**src/rtl/pending_request_scheduler.sv**
```systemverilog
// pending_request_scheduler
//   Collects one-cycle request pulses from 8 sources into a pending vector and
//   offers one source at a time to a consumer. It always picks the lowest
//   eligible index, where a source is eligible if it is pending and not masked.
//   Once a grant is offered it is held until accepted. After each accepted grant
//   the scheduler idles for HOLDOFF cycles. A request that arrives for a source
//   that is already pending is a collision, and the number of cycles containing
//   a collision is counted in a saturating counter.
//
// Ports
//   clk        : single clock, rising edge
//   reset      : synchronous, active-high reset
//   req_in     : [7:0] request pulses, bit i = source i
//   mask       : [7:0] bit i = 1 keeps pending source i from being selected
//   out_ready  : consumer accepts the offered grant
//   out_valid  : a grant is being offered
//   out_pos    : [2:0] granted source index (meaningful while out_valid = 1)
//   pending    : [7:0] registered pending-request vector
//   drop_count : [7:0] saturating collision-cycle counter
module pending_request_scheduler #(
  parameter int HOLDOFF = 2
) (
  input  logic       clk,
  input  logic       reset,
  input  logic [7:0] req_in,
  input  logic [7:0] mask,
  input  logic       out_ready,
  output logic       out_valid,
  output logic [2:0] out_pos,
  output logic [7:0] pending,
  output logic [7:0] drop_count
);

  typedef enum logic [1:0] {IDLE, OFFER, HOLD} state_t;

  localparam logic [3:0] HOLD_CNT = 4'(HOLDOFF);

  state_t     state_q;
  logic       out_valid_q;
  logic [2:0] out_pos_q;
  logic [7:0] pending_q, pending_d;
  logic [7:0] drop_q, drop_d;
  logic [3:0] hold_q;

  logic       hs;
  logic [7:0] clr_vec;
  logic [7:0] coll;
  logic [7:0] eligible;

  function automatic logic [2:0] lowest_idx(input logic [7:0] v);
    logic [2:0] idx;
    idx = 3'd0;
    for (int i = 7; i >= 0; i--) begin
      if (v[i]) idx = 3'(i);
    end
    return idx;
  endfunction

  function automatic logic [7:0] sat_inc(input logic [7:0] c);
    return (c == 8'hFF) ? c : c + 8'd1;
  endfunction

  // Next-state for the pending vector and drop counter. A bit cleared by the
  // handshake and re-requested in the same cycle ends up set again through
  // the OR with req_in, and it is not treated as a collision.
  always_comb begin
    hs        = out_valid_q & out_ready;
    clr_vec   = hs ? (8'd1 << out_pos_q) : 8'd0;
    coll      = req_in & pending_q & ~clr_vec;
    pending_d = (pending_q & ~clr_vec) | req_in;
    drop_d    = (|coll) ? sat_inc(drop_q) : drop_q;
    eligible  = pending_q & ~mask;
  end

  // Selection uses the registered pending vector, so a request needs one cycle
  // to become pending and one more to be offered.
  always_ff @(posedge clk) begin
    if (reset) begin
      state_q     <= IDLE;
      out_valid_q <= 1'b0;
      out_pos_q   <= 3'd0;
      pending_q   <= 8'h00;
      drop_q      <= 8'h00;
      hold_q      <= 4'd0;
    end else begin
      pending_q <= pending_d;
      drop_q    <= drop_d;
      case (state_q)
        IDLE: begin
          if (|eligible) begin
            state_q     <= OFFER;
            out_valid_q <= 1'b1;
            out_pos_q   <= lowest_idx(eligible);
          end
        end
        OFFER: begin
          // The grant stays fixed until it is accepted, regardless of
          // new arrivals or changes to the mask.
          if (out_ready) begin
            out_valid_q <= 1'b0;
            if (HOLD_CNT != 4'd0) begin
              state_q <= HOLD;
              hold_q  <= HOLD_CNT;
            end else begin
              state_q <= IDLE;
            end
          end
        end
        HOLD: begin
          hold_q <= hold_q - 4'd1;
          if (hold_q <= 4'd1) state_q <= IDLE;
        end
        default: begin
          state_q     <= IDLE;
          out_valid_q <= 1'b0;
        end
      endcase
    end
  end

  assign out_valid  = out_valid_q;
  assign out_pos    = out_pos_q;
  assign pending    = pending_q;
  assign drop_count = drop_q;

endmodule

```
**config.mk**
```make
export PLATFORM = ihp-sg13g2
export DESIGN_NAME = pending_request_scheduler
export DESIGN_NICKNAME = d
export VERILOG_FILES = /design/src/rtl/pending_request_scheduler.sv
export SDC_FILE = /design/constraint.sdc
export NUM_CORES = 1
export LEC_CHECK = 0
export BUFFER_PORTS_ARGS = -buffer_cell sg13g2_buf_2
export CAP_MARGIN = 20
export CORE_MARGIN = 25
export CORE_UTILIZATION = 35
export DETAILED_ROUTE_END_ITERATION = 6
export PLACE_DENSITY = 0.54
export SETUP_SLACK_MARGIN = 0.3
export SLEW_MARGIN = 20
export SYNTH_ARGS = -nofsm -noshare
export SYNTH_HDL_FRONTEND = slang
export SYNTH_SLANG_ARGS = --single-unit
```
**constraint.sdc**
```tcl
create_clock -name clk -period 3.3 [get_ports clk]
set_clock_uncertainty 0.05 [all_clocks]
set_input_delay 0 -clock clk [delete_from_list [all_inputs] [get_ports clk]]
set_output_delay 0 -clock clk [all_outputs]
set_load 0.05 [all_outputs]
```
**ihp-sg13g2_excerpts/config.mk**
```make
# Excerpt of ihp-sg13g2/config.mk
# The design's config.mk overrides what is set with ?=.
export DONT_USE_CELLS += \
sg13g2_lgcp_1 \
sg13g2_sighold \
sg13g2_slgcp_1 \
sg13g2_dfrbp_2
export MIN_ROUTING_LAYER    ?= Metal2
export MAX_ROUTING_LAYER    ?= Metal5
```
**ihp-sg13g2_excerpts/tech.lef**
```lef
# Excerpt of ihp-sg13g2/lef/sg13g2_tech.lef
LAYER Metal2
  TYPE ROUTING ;
  DIRECTION VERTICAL ;
  PITCH 0.48 ;
  WIDTH 0.20 ;
END Metal2
LAYER Metal3
  TYPE ROUTING ;
  DIRECTION HORIZONTAL ;
  PITCH 0.42 ;
  WIDTH 0.20 ;
END Metal3
LAYER Metal4
  TYPE ROUTING ;
  DIRECTION VERTICAL ;
  PITCH 0.48 ;
  WIDTH 0.20 ;
END Metal4
LAYER Metal5
  TYPE ROUTING ;
  DIRECTION HORIZONTAL ;
  PITCH 0.42 ;
  WIDTH 0.20 ;
END Metal5
# Excerpt of ihp-sg13g2/lef/sg13g2_stdcell.lef
SITE CoreSite
  CLASS CORE ;
  SIZE 0.48 BY 3.78 ;
END CoreSite
```
**ihp-sg13g2_excerpts/setRC.tcl**
```tcl
# Excerpt of ihp-sg13g2/setRC.tcl
# Resistance in kohm and capacitance in pF, per um of wire. Final timing uses extracted values instead.
set_layer_rc -layer Metal2 -resistance 2.53519E-03 -capacitance 1.69121E-04
set_layer_rc -layer Metal3 -resistance 1.54329E-03 -capacitance 1.82832E-04
set_layer_rc -layer Metal4 -resistance 6.31424E-04 -capacitance 1.66454E-04
set_layer_rc -layer Metal5 -resistance 6.84051E-04 -capacitance 8.57431E-05
set_wire_rc -signal -resistance 2.07259E-03 -capacitance 1.73072E-04
set_wire_rc -clock -resistance 2.48603E-03 -capacitance 1.44812E-04
```
**ihp-sg13g2_excerpts/cells.lib**
```liberty
/* Excerpt of the cell library that the flow read, with its values unchanged. Cells: for some kinds
   of gate, the type with the most total area after synthesis of run 1. It also covers part of the
   worst setup path after synthesis of run 1. Some of that path's arcs have their delay table, with
   only the index points near the path's slews and loads. Of an arc's conditions, only those that
   set its delay on the path are kept. Everything else is left out. */
/* ihp-sg13g2/lib/sg13g2_stdcell_typ_1p20V_25C.lib */
library (sg13g2_stdcell_typ_1p20V_25C) {
  delay_model : table_lookup;
  capacitive_load_unit (1,pf);
  leakage_power_unit : "1pW";
  time_unit : "1ns";
  voltage_unit : "1V";
  nom_temperature : 25;
  nom_voltage : 1.2;
  operating_conditions (sg13g2_stdcell_typ_1p20V_25C) {
    process : 1;
    temperature : 25;
    voltage : 1.2;
  }
  lu_table_template (TIMING_DELAY_7x7ds1) {
    variable_1 : input_net_transition;
    variable_2 : total_output_net_capacitance;
  }
  cell (sg13g2_a21oi_1) {
    area : 9.072;
    cell_leakage_power : 114.477;
    pin (Y) {
      direction : "output";
      function : "!((A1*A2)+B1)";
    }
    pin (A1) {
      direction : "input";
      capacitance : 0.00301392;
    }
    pin (A2) {
      direction : "input";
      capacitance : 0.00304949;
    }
    pin (B1) {
      direction : "input";
      capacitance : 0.00287829;
    }
  }
  cell (sg13g2_and4_1) {
    area : 14.5152;
    pin (X) {
      direction : "output";
      function : "(A*B*C*D)";
      timing () {
        related_pin : "C";
        timing_sense : positive_unate;
        timing_type : combinational;
        cell_fall (TIMING_DELAY_7x7ds1) {
          index_1 ("0.0186, 0.0966, 0.174");
          index_2 ("0.001, 0.0234");
          values ( \
            "0.072987, 0.131599", \
            "0.111721, 0.171103", \
            "0.138432, 0.19938" \
          );
        }
      }
    }
    pin (A) {
      direction : "input";
      capacitance : 0.00236977;
    }
    pin (B) {
      direction : "input";
      capacitance : 0.00249579;
    }
    pin (C) {
      direction : "input";
      capacitance : 0.00249119;
    }
    pin (D) {
      direction : "input";
      capacitance : 0.00249915;
    }
  }
  cell (sg13g2_dfrbpq_1) {
    area : 48.9888;
    cell_leakage_power : 510.516;
    pin (Q) {
      direction : "output";
      function : "IQ";
    }
    pin (CLK) {
      direction : "input";
      capacitance : 0.00276968;
    }
    pin (D) {
      direction : "input";
      capacitance : 0.00141962;
    }
    pin (RESET_B) {
      direction : "input";
      capacitance : 0.00508666;
    }
    ff (IQ,IQN) {
      clear : "RESET_B'";
      clocked_on : "CLK";
      next_state : "D";
    }
  }
  cell (sg13g2_mux2_1) {
    area : 18.144;
    pin (X) {
      direction : "output";
      function : "(!S*A0)+(S*A1)";
      timing () {
        related_pin : "S";
        timing_sense : negative_unate;
        timing_type : combinational;
        when : "(A0 * !A1)";
        cell_rise (TIMING_DELAY_7x7ds1) {
          index_1 ("0.0186, 0.0966");
          index_2 ("0.001, 0.0234");
          values ( \
            "0.115562, 0.184804", \
            "0.148863, 0.218209" \
          );
        }
      }
    }
    pin (A0) {
      direction : "input";
      capacitance : 0.00278055;
    }
    pin (A1) {
      direction : "input";
      capacitance : 0.00288461;
    }
    pin (S) {
      direction : "input";
      capacitance : 0.00505031;
    }
  }
  cell (sg13g2_nand3_1) {
    area : 9.072;
    pin (Y) {
      direction : "output";
      function : "!(A*B*C)";
      timing () {
        related_pin : "B";
        timing_sense : negative_unate;
        timing_type : combinational;
        cell_fall (TIMING_DELAY_7x7ds1) {
          index_1 ("0.174, 0.3294, 0.6408");
          index_2 ("0.001, 0.0234, 0.039");
          values ( \
            "0.0964369, 0.254611, 0.349713", \
            "0.119542, 0.308527, 0.411013", \
            "0.151558, 0.395689, 0.514605" \
          );
        }
      }
    }
    pin (A) {
      direction : "input";
      capacitance : 0.00287977;
    }
    pin (B) {
      direction : "input";
      capacitance : 0.00300949;
    }
    pin (C) {
      direction : "input";
      capacitance : 0.00297917;
    }
  }
  cell (sg13g2_o21ai_1) {
    area : 9.072;
    cell_leakage_power : 126.64;
    pin (Y) {
      direction : "output";
      function : "!((A1+A2)*B1)";
    }
    pin (A1) {
      direction : "input";
      capacitance : 0.00337155;
    }
    pin (A2) {
      direction : "input";
      capacitance : 0.0033406;
    }
    pin (B1) {
      direction : "input";
      capacitance : 0.00320963;
    }
  }
  cell (sg13g2_or4_1) {
    area : 14.5152;
    pin (X) {
      direction : "output";
      function : "(A+B+C+D)";
      timing () {
        related_pin : "A";
        timing_sense : positive_unate;
        timing_type : combinational;
        cell_fall (TIMING_DELAY_7x7ds1) {
          index_1 ("0.0186, 0.0966");
          index_2 ("0.001, 0.0234");
          values ( \
            "0.186325, 0.273292", \
            "0.21251, 0.299456" \
          );
        }
      }
    }
    pin (A) {
      direction : "input";
      capacitance : 0.00258785;
    }
    pin (B) {
      direction : "input";
      capacitance : 0.00249715;
    }
    pin (C) {
      direction : "input";
      capacitance : 0.00246439;
    }
    pin (D) {
      direction : "input";
      capacitance : 0.00238229;
    }
  }
}
```
Cells and area after synthesis of run 1, for the excerpt's cell types
{"cell_type": "dfrbpq_1", "count": 26, "area_um2": 1273.7}
{"cell_type": "a21oi_1", "count": 22, "area_um2": 199.6}
{"cell_type": "o21ai_1", "count": 20, "area_um2": 181.4}
{"cell_type": "mux2_1", "count": 4, "area_um2": 72.6}
{"cell_type": "nand3_1", "count": 4, "area_um2": 36.3}
{"cell_type": "and4_1", "count": 2, "area_um2": 29.0}
{"cell_type": "or4_1", "count": 1, "area_um2": 14.5}
{"cell_type": "other types (20)", "count": 97, "area_um2": 841.9}
{"cell_type": "all cells", "count": 176, "area_um2": 2649.0}

Cell delays on the worst setup path before layout of run 1
OpenSTA, ideal clock, no wires.
{"block": "synth_launch", "path_type": "register to register", "launch_clk_at_ns": 0.0000}
{"cell_type": "dfrbpq_1", "arc": "CLK -> Q", "edges": "rise -> rise", "in_slew_ns": 0.0000, "load_cap_pF": 0.0701, "arc_delay_ns": 0.3422}
{"cell_type": "nand3_1", "arc": "B -> Y", "edges": "rise -> fall", "in_slew_ns": 0.2901, "load_cap_pF": 0.0126, "arc_delay_ns": 0.2077}
{"cell_type": "o21ai_1", "arc": "A2 -> Y", "edges": "fall -> rise", "in_slew_ns": 0.1627, "load_cap_pF": 0.0033, "arc_delay_ns": 0.1236}
{"cell_type": "o21ai_1", "arc": "B1 -> Y", "edges": "rise -> fall", "in_slew_ns": 0.0914, "load_cap_pF": 0.0084, "arc_delay_ns": 0.0870}
{"cell_type": "or4_1", "arc": "A -> X", "edges": "fall -> fall", "in_slew_ns": 0.0738, "load_cap_pF": 0.0162, "arc_delay_ns": 0.2641}
{"cell_type": "and4_1", "arc": "C -> X", "edges": "fall -> fall", "in_slew_ns": 0.0844, "load_cap_pF": 0.0050, "arc_delay_ns": 0.1162}
{"cell_type": "mux2_1", "arc": "S -> X", "edges": "fall -> rise", "in_slew_ns": 0.0343, "load_cap_pF": 0.0014, "arc_delay_ns": 0.1236}
{"block": "synth_path_end", "t_arrival_ns": 1.2644, "required_ns": 3.1318, "slack_ns": 1.8674}

==> results_dict.tcl, run 1 <==
set metrics [dict create \
    yosys_warnings 1 \
    hold_path_startpoint "out_ready" \
    dp_slack_ns 1.82 \
    grt_pass1_wl_mm 8.86 \
    placed_cell_area_sq_mm 0.00318 \
    seqPwrFrac_pct 64.9 \
    grt.overflow.total 0 \
    layout.nets 275 \
    fin_crit_sh_pct 45.2 \
    maxCapViolCount 0 \
    rsz0062_at_grt "no" \
    slew_headroom_pct 88.6 \
    num_io_pins 39 \
    status "complete, no violations" \
    cts_root_buf "buf_4" \
    sw_frac_of_total_pct 22.5 \
    endpoint "drop_count[2]" \
    grt_max_degree 9 \
    die_area_sq_mm 0.0188 \
    switchingPower_w 0.000162 \
    drt_iter0_drc 49 \
    path_clk_slew_ns 0.05 \
    cp_max_fo 7 \
    tritoncts "built" \
    cts_resized 0 \
    ys_seq_area_share_pct 48.1 \
    r2r_cells 6 \
    setup_viol 0 \
    fin_util_pct 47.5 \
    p_leak_nw 248 \
    maxSlewViolCount 0 \
    p_comb_share_pct 17.1 \
    drive_above_1_share_pct 18.4 \
    gp_congestion 0.506 \
    synth_cell_types 27 \
    core.rowCount 22 \
    dr.pass1.iters 4 \
    io_buffers 38 \
    cts-htree-levels 2 \
    tightest_slew_ns 0.285 \
    min_period_ns 1.49 \
    max_freq_mhz 670 \
    hp-class "input pin to flip-flop" \
    tns_ns 0 \
    arrival_ns 1.53 \
    peakVddDrop_mv 1.00 \
    intPower_w 0.000558 \
    num_vias 1350 \
    synthCells 176 \
    cts-buffers-inserted 5 \
    drv_fanout 0 \
    final_common_cell "buf_2" \
    r2r_slack_ns 1.81 \
    p_per_area_mw_per_mm2 211 \
    grtUsageTotal_pct 4.13 \
    metal2_length_mm 3.04 \
    tap_cells 0 \
    timing.critical_path.from "out_pos[1]" \
    cp-end-kind "flip-flop" \
    worstSetupPathType "flip-flop to flip-flop" \
    clk_latency_ns 0.20 \
    chipWidth_um 137 \
    drt-total-wl_mm 5.64 \
    num_antenna_cells 0 \
    finalHoldViolations 0 \
    viasPerCell 5.27 \
    wl_metal3_mm 2.56 \
    drc 0 \
    hpwl_mm 4.52 \
    required_ns 3.34 \
    syn-mean-instance-area_sq_um 15.1 \
    rr_startpoint "out_pos[1]" \
    grt_pass1_vias 1452 \
    synth-seq-cells 26 \
    cts_max_path_buffers 2 \
    core_sq_mm 0.00719 \
    final_cell_mix "buf_2 (38), dfrbpq_1 (26), tiehi (26)" \
    synthesis.area_sq_mm 0.00265 \
    fp.dieH_um 137 \
    drtAntennaViolNets 0 \
    critPathLaunchType "flip-flop" \
    wl_per_cell_um 22.0 \
    start_util_pct 36.9 \
    antenna_found_initial 0 \
    clockPowerShare_pct 18.1 \
    syn2layout_area_growth_pct 28.8 \
    layout_setup_ws_ns 1.81 \
    design_area_sq_mm 0.00341 \
    clkSinkCount 26 \
    rr_endpoint "drop_count[2]" \
    metal4_length_um 36 \
]
==> cell type report <==
class                           count  area (sq um)
Inverter                           14          76.2
Fill cell                         450          3770
Sequential cell                    26          1270
Clock buffer                        5          72.6
Timing Repair Buffer               51           521
Clock inverter                      2          10.9
Multi-Input combinational cell    132          1270
Tie cell                           26           189
==> timing repair <==
| item | 4_1_cts | 5_1_grt |
|---|---|---|
| setup buffers | 0 | 0 |
| hold buffers | 9 | 0 |
| hold endpoints to repair | 10 | 0 |
==> power groups by stage <==
stage | clock, W | combinational [W] | sequential [W]
floorplan | 0 | 0.0000564 | 0.000497
global placement | 0 | 0.000118 | 0.000474
detailed placement | 0 | 0.000117 | 0.000474
CTS | 0.000134 | 0.000124 | 0.000468
global route | 0.000146 | 0.000136 | 0.000471
finish | 0.000130 | 0.000123 | 0.000468
==> cell usage after synthesis, drive strengths merged <==
cell | number | area, sq um
dfrbpq | 26 | 1270
a21oi | 22 | 200
o21ai | 20 | 181
nor2 | 18 | 131
inv | 14 | 76.2
nor3 | 11 | 107
nor2b | 10 | 90.7
nand2 | 9 | 68.9
nand2b | 9 | 87.1
and2 | 8 | 72.6
mux2 | 4 | 72.6
nand3 | 4 | 36.3
nand3b | 4 | 50.8
buf | 3 | 21.8
and3 | 2 | 25.4
and4 | 2 | 29.0
nand4 | 2 | 21.8
nor4 | 2 | 32.7
or3 | 2 | 25.4
a221oi | 1 | 14.5
or2 | 1 | 9.07
or4 | 1 | 14.5
tiehi | 1 | 7.26
==> sequential cells by signal, summed over array words and instances (netlist names) <==
signal,cells
drop_count,8
pending,8
hold_q,4
out_pos,3
state_q,2
out_valid,1
==> worst min-delay path by stage <==
stage | end | slack, ns | depth (start not counted)
after floorplan | pending[0] | 0.05 | 2
after global placement | pending[5] | 0.13 | 3
after detailed placement | pending[3] | 0.13 | 3
after CTS | out_valid | 0.05 | 4
after global routing | out_valid | 0.06 | 4
final | out_valid | 0.05 | 4
==> routing by layer <==
layer   part of all wire [%]  track usage [%]  up-vias
Metal3                    45             7.28        7
Metal2                    54             9.47      585
Metal5                     0                0        -
Metal1                     -                -      758
Metal4                  0.64                0        0
==> critical path, cell delays in order (launching register included) <==
cell and delay (ns):
dfrbpq_1 0.27, nand3_1 0.24, o21ai_1 0.15, o21ai_1 0.11
or4_1 0.30, and4_1 0.13, mux2_1 0.13
==> metrics by stage <==
stage                     total power, W  instances  hold WS [ns]
after floorplan                 0.000553        201        0.0533
after global placement          0.000592        240         0.129
after detailed placement        0.000592        240         0.127
after CTS                       0.000727        256        0.0474
after global routing            0.000752        256        0.0601
final                           0.000721        256        0.0539
==> cells by family after synthesis <==
family                 synth area share, %
and+or+nand+nor                       30.3
AOI/OAI and AO/OA                     14.9
DFF                                   48.1
buffers and inverters                 3.70
muxes                                 2.74
other                                0.274
Note: power is estimated with default switching activity, not from simulation.
==> inputs of run 2 (changes only) <==
clock period = 1.5 ns   (was 3.3 ns; I/O delays follow)
==> results_dict.tcl, run 2 (synthesized netlist as in run 1, its figures left out) <==
set metrics [dict create \
    gp_congestion 0.499 \
    final.fill_count 442 \
    rsz0062_at_grt "yes" \
    fin_crit_sh_pct 89.2 \
    drc 0 \
    hold_path_startpoint "out_ready" \
    sw_frac_of_total_pct 22.8 \
    layout_setup_ws_ns 0.161 \
    layout.nets 303 \
    num_antenna_cells 0 \
    fp.dieH_um 137 \
    placed_cell_area_sq_mm 0.00320 \
    cp-end-kind "flip-flop" \
    r2r_cells 7 \
    viasPerCell 4.96 \
    seqPwrFrac_pct 63.3 \
    core.rowCount 22 \
    io_buffers 38 \
    clk_latency_ns 0.20 \
    setup_viol 0 \
    cts-htree-levels 2 \
    grt_max_degree 9 \
    final_cell_mix "buf_2 (40), buf_1 (29), tiehi (26)" \
    grt_pass1_vias 1483 \
    max_freq_mhz 747 \
    switchingPower_w 0.000372 \
    rr_endpoint "drop_count[2]" \
    drt-total-wl_mm 6.01 \
    drv_fanout 0 \
    grt.overflow.total 0 \
    tightest_slew_ns 0.178 \
    min_period_ns 1.34 \
    arrival_ns 1.37 \
    p_comb_share_pct 19.1 \
    dp_slack_ns 0.126 \
    r2r_slack_ns 0.16 \
    tns_ns 0 \
    clockPowerShare_pct 17.6 \
    start_util_pct 36.9 \
    syn2layout_area_growth_pct 38.4 \
    cts_root_buf "buf_4" \
    finalHoldViolations 0 \
    hpwl_mm 4.62 \
    slew_headroom_pct 92.9 \
    dr.pass1.iters 4 \
    rr_startpoint "out_pos[1]" \
    chipWidth_um 137 \
    path_clk_slew_ns 0.05 \
    num_io_pins 39 \
    cts_max_path_buffers 2 \
    wl_per_cell_um 21.2 \
    cp_max_fo 5 \
    worstSetupPathType "flip-flop to flip-flop" \
    drt_iter0_drc 55 \
    p_per_area_mw_per_mm2 444 \
    critPathLaunchType "flip-flop" \
    antenna_found_initial 0 \
    num_vias 1408 \
    grtUsageTotal_pct 4.41 \
    intPower_w 0.00126 \
    tap_cells 0 \
    maxSlewViolCount 0 \
    status "complete, no violations" \
    maxCapViolCount 0 \
    design_area_sq_mm 0.00367 \
    hold-path-cell-count 4 \
    drive_above_1_share_pct 22.2 \
    peakVddDrop_mv 3.60 \
    die_area_sq_mm 0.0188 \
    cts-buffers-inserted 5 \
    clkSinkCount 26 \
    hold_end "out_valid" \
    tritoncts "built" \
    drtAntennaViolNets 0 \
    p_leak_nw 234 \
    required_ns 1.53 \
    hp-class "input pin to flip-flop" \
    grt_pass1_wl_mm 9.45 \
    final_common_cell "buf_2" \
    core_sq_mm 0.00719 \
]
[run 2: final cells by class]
type / count / area, sq um / area share, %
repair buffers: 79 / 735 / 20.0
tie cells: 26 / 189 / 5.15
clock buffers: 5 / 72.6 / 1.98
clock inverters: 2 / 10.9 / 0.297
flip-flops and latches: 26 / 1290 / 35.1
multi-input cells: 132 / 1300 / 35.3
inverters: 14 / 76.2 / 2.08
[run 2: metrics by stage]
stage	std cells	utilization (%)	total power [W]	hold slack (ns)
after CTS	277	49.9	0.00163	0.0357
final	284	51.0	0.00163	0.0385
after detailed placement	240	44.5	0.00131	0.128
after floorplan	201	-	0.00122	0.0533
after global routing	284	51.0	0.00170	0.0597
after global placement	240	44.5	0.00131	0.131
[run 2: repair_timing]
| action | in CTS | in global routing |
|---|---|---|
| pin swaps | 13 | 9 |
| gates resized for setup | 1 | 5 |
| setup buffers | 21 | 7 |
| hold buffers | 9 | 0 |
| setup endpoints to repair | 8 | 10 |
| endpoints found under the hold margin | 9 | 0 |
[run 2: worst max-delay path, stage by stage (launching register included)]
cell      delay [ns]
dfrbpq_2        0.20
nand3b_1        0.14
buf_1           0.11
o21ai_1         0.09
o21ai_1         0.09
or4_1           0.29
and4_1          0.11
mux2_1          0.14
[run 2: how the worst max path moves through the flow]
stage / start / cells past startpoint / slack [ns] / end
floorplan: out_pos[1] / 6 / 0.19 / drop_count[2]
global placement: out_pos[1] / 6 / 0.14 / drop_count[4]
detailed placement: out_pos[1] / 6 / 0.13 / drop_count[2]
CTS: out_pos[2] / 6 / 0.19 / drop_count[2]
global route: out_pos[2] / 12 / 0.06 / pending[1]
finish: out_pos[1] / 7 / 0.16 / drop_count[2]
[run 2: power groups by stage]
stage	logic [W]	clock network, W	registers (W)
after floorplan	0.000124	0	0.00110
after global placement	0.000262	0	0.00105
after detailed placement	0.000261	0	0.00105
after CTS	0.000297	0.000302	0.00103
after global routing	0.000342	0.000325	0.00104
final	0.000311	0.000287	0.00103
[run 2: metal layers]
metal / part of all wire, % / track usage [%] / wire [um]
Metal3: 45 / 7.37 / 2730
Metal2: 54 / 10.6 / 3230
Metal5: 0 / 0 / 0
Metal4: 0.93 / 0 / 56
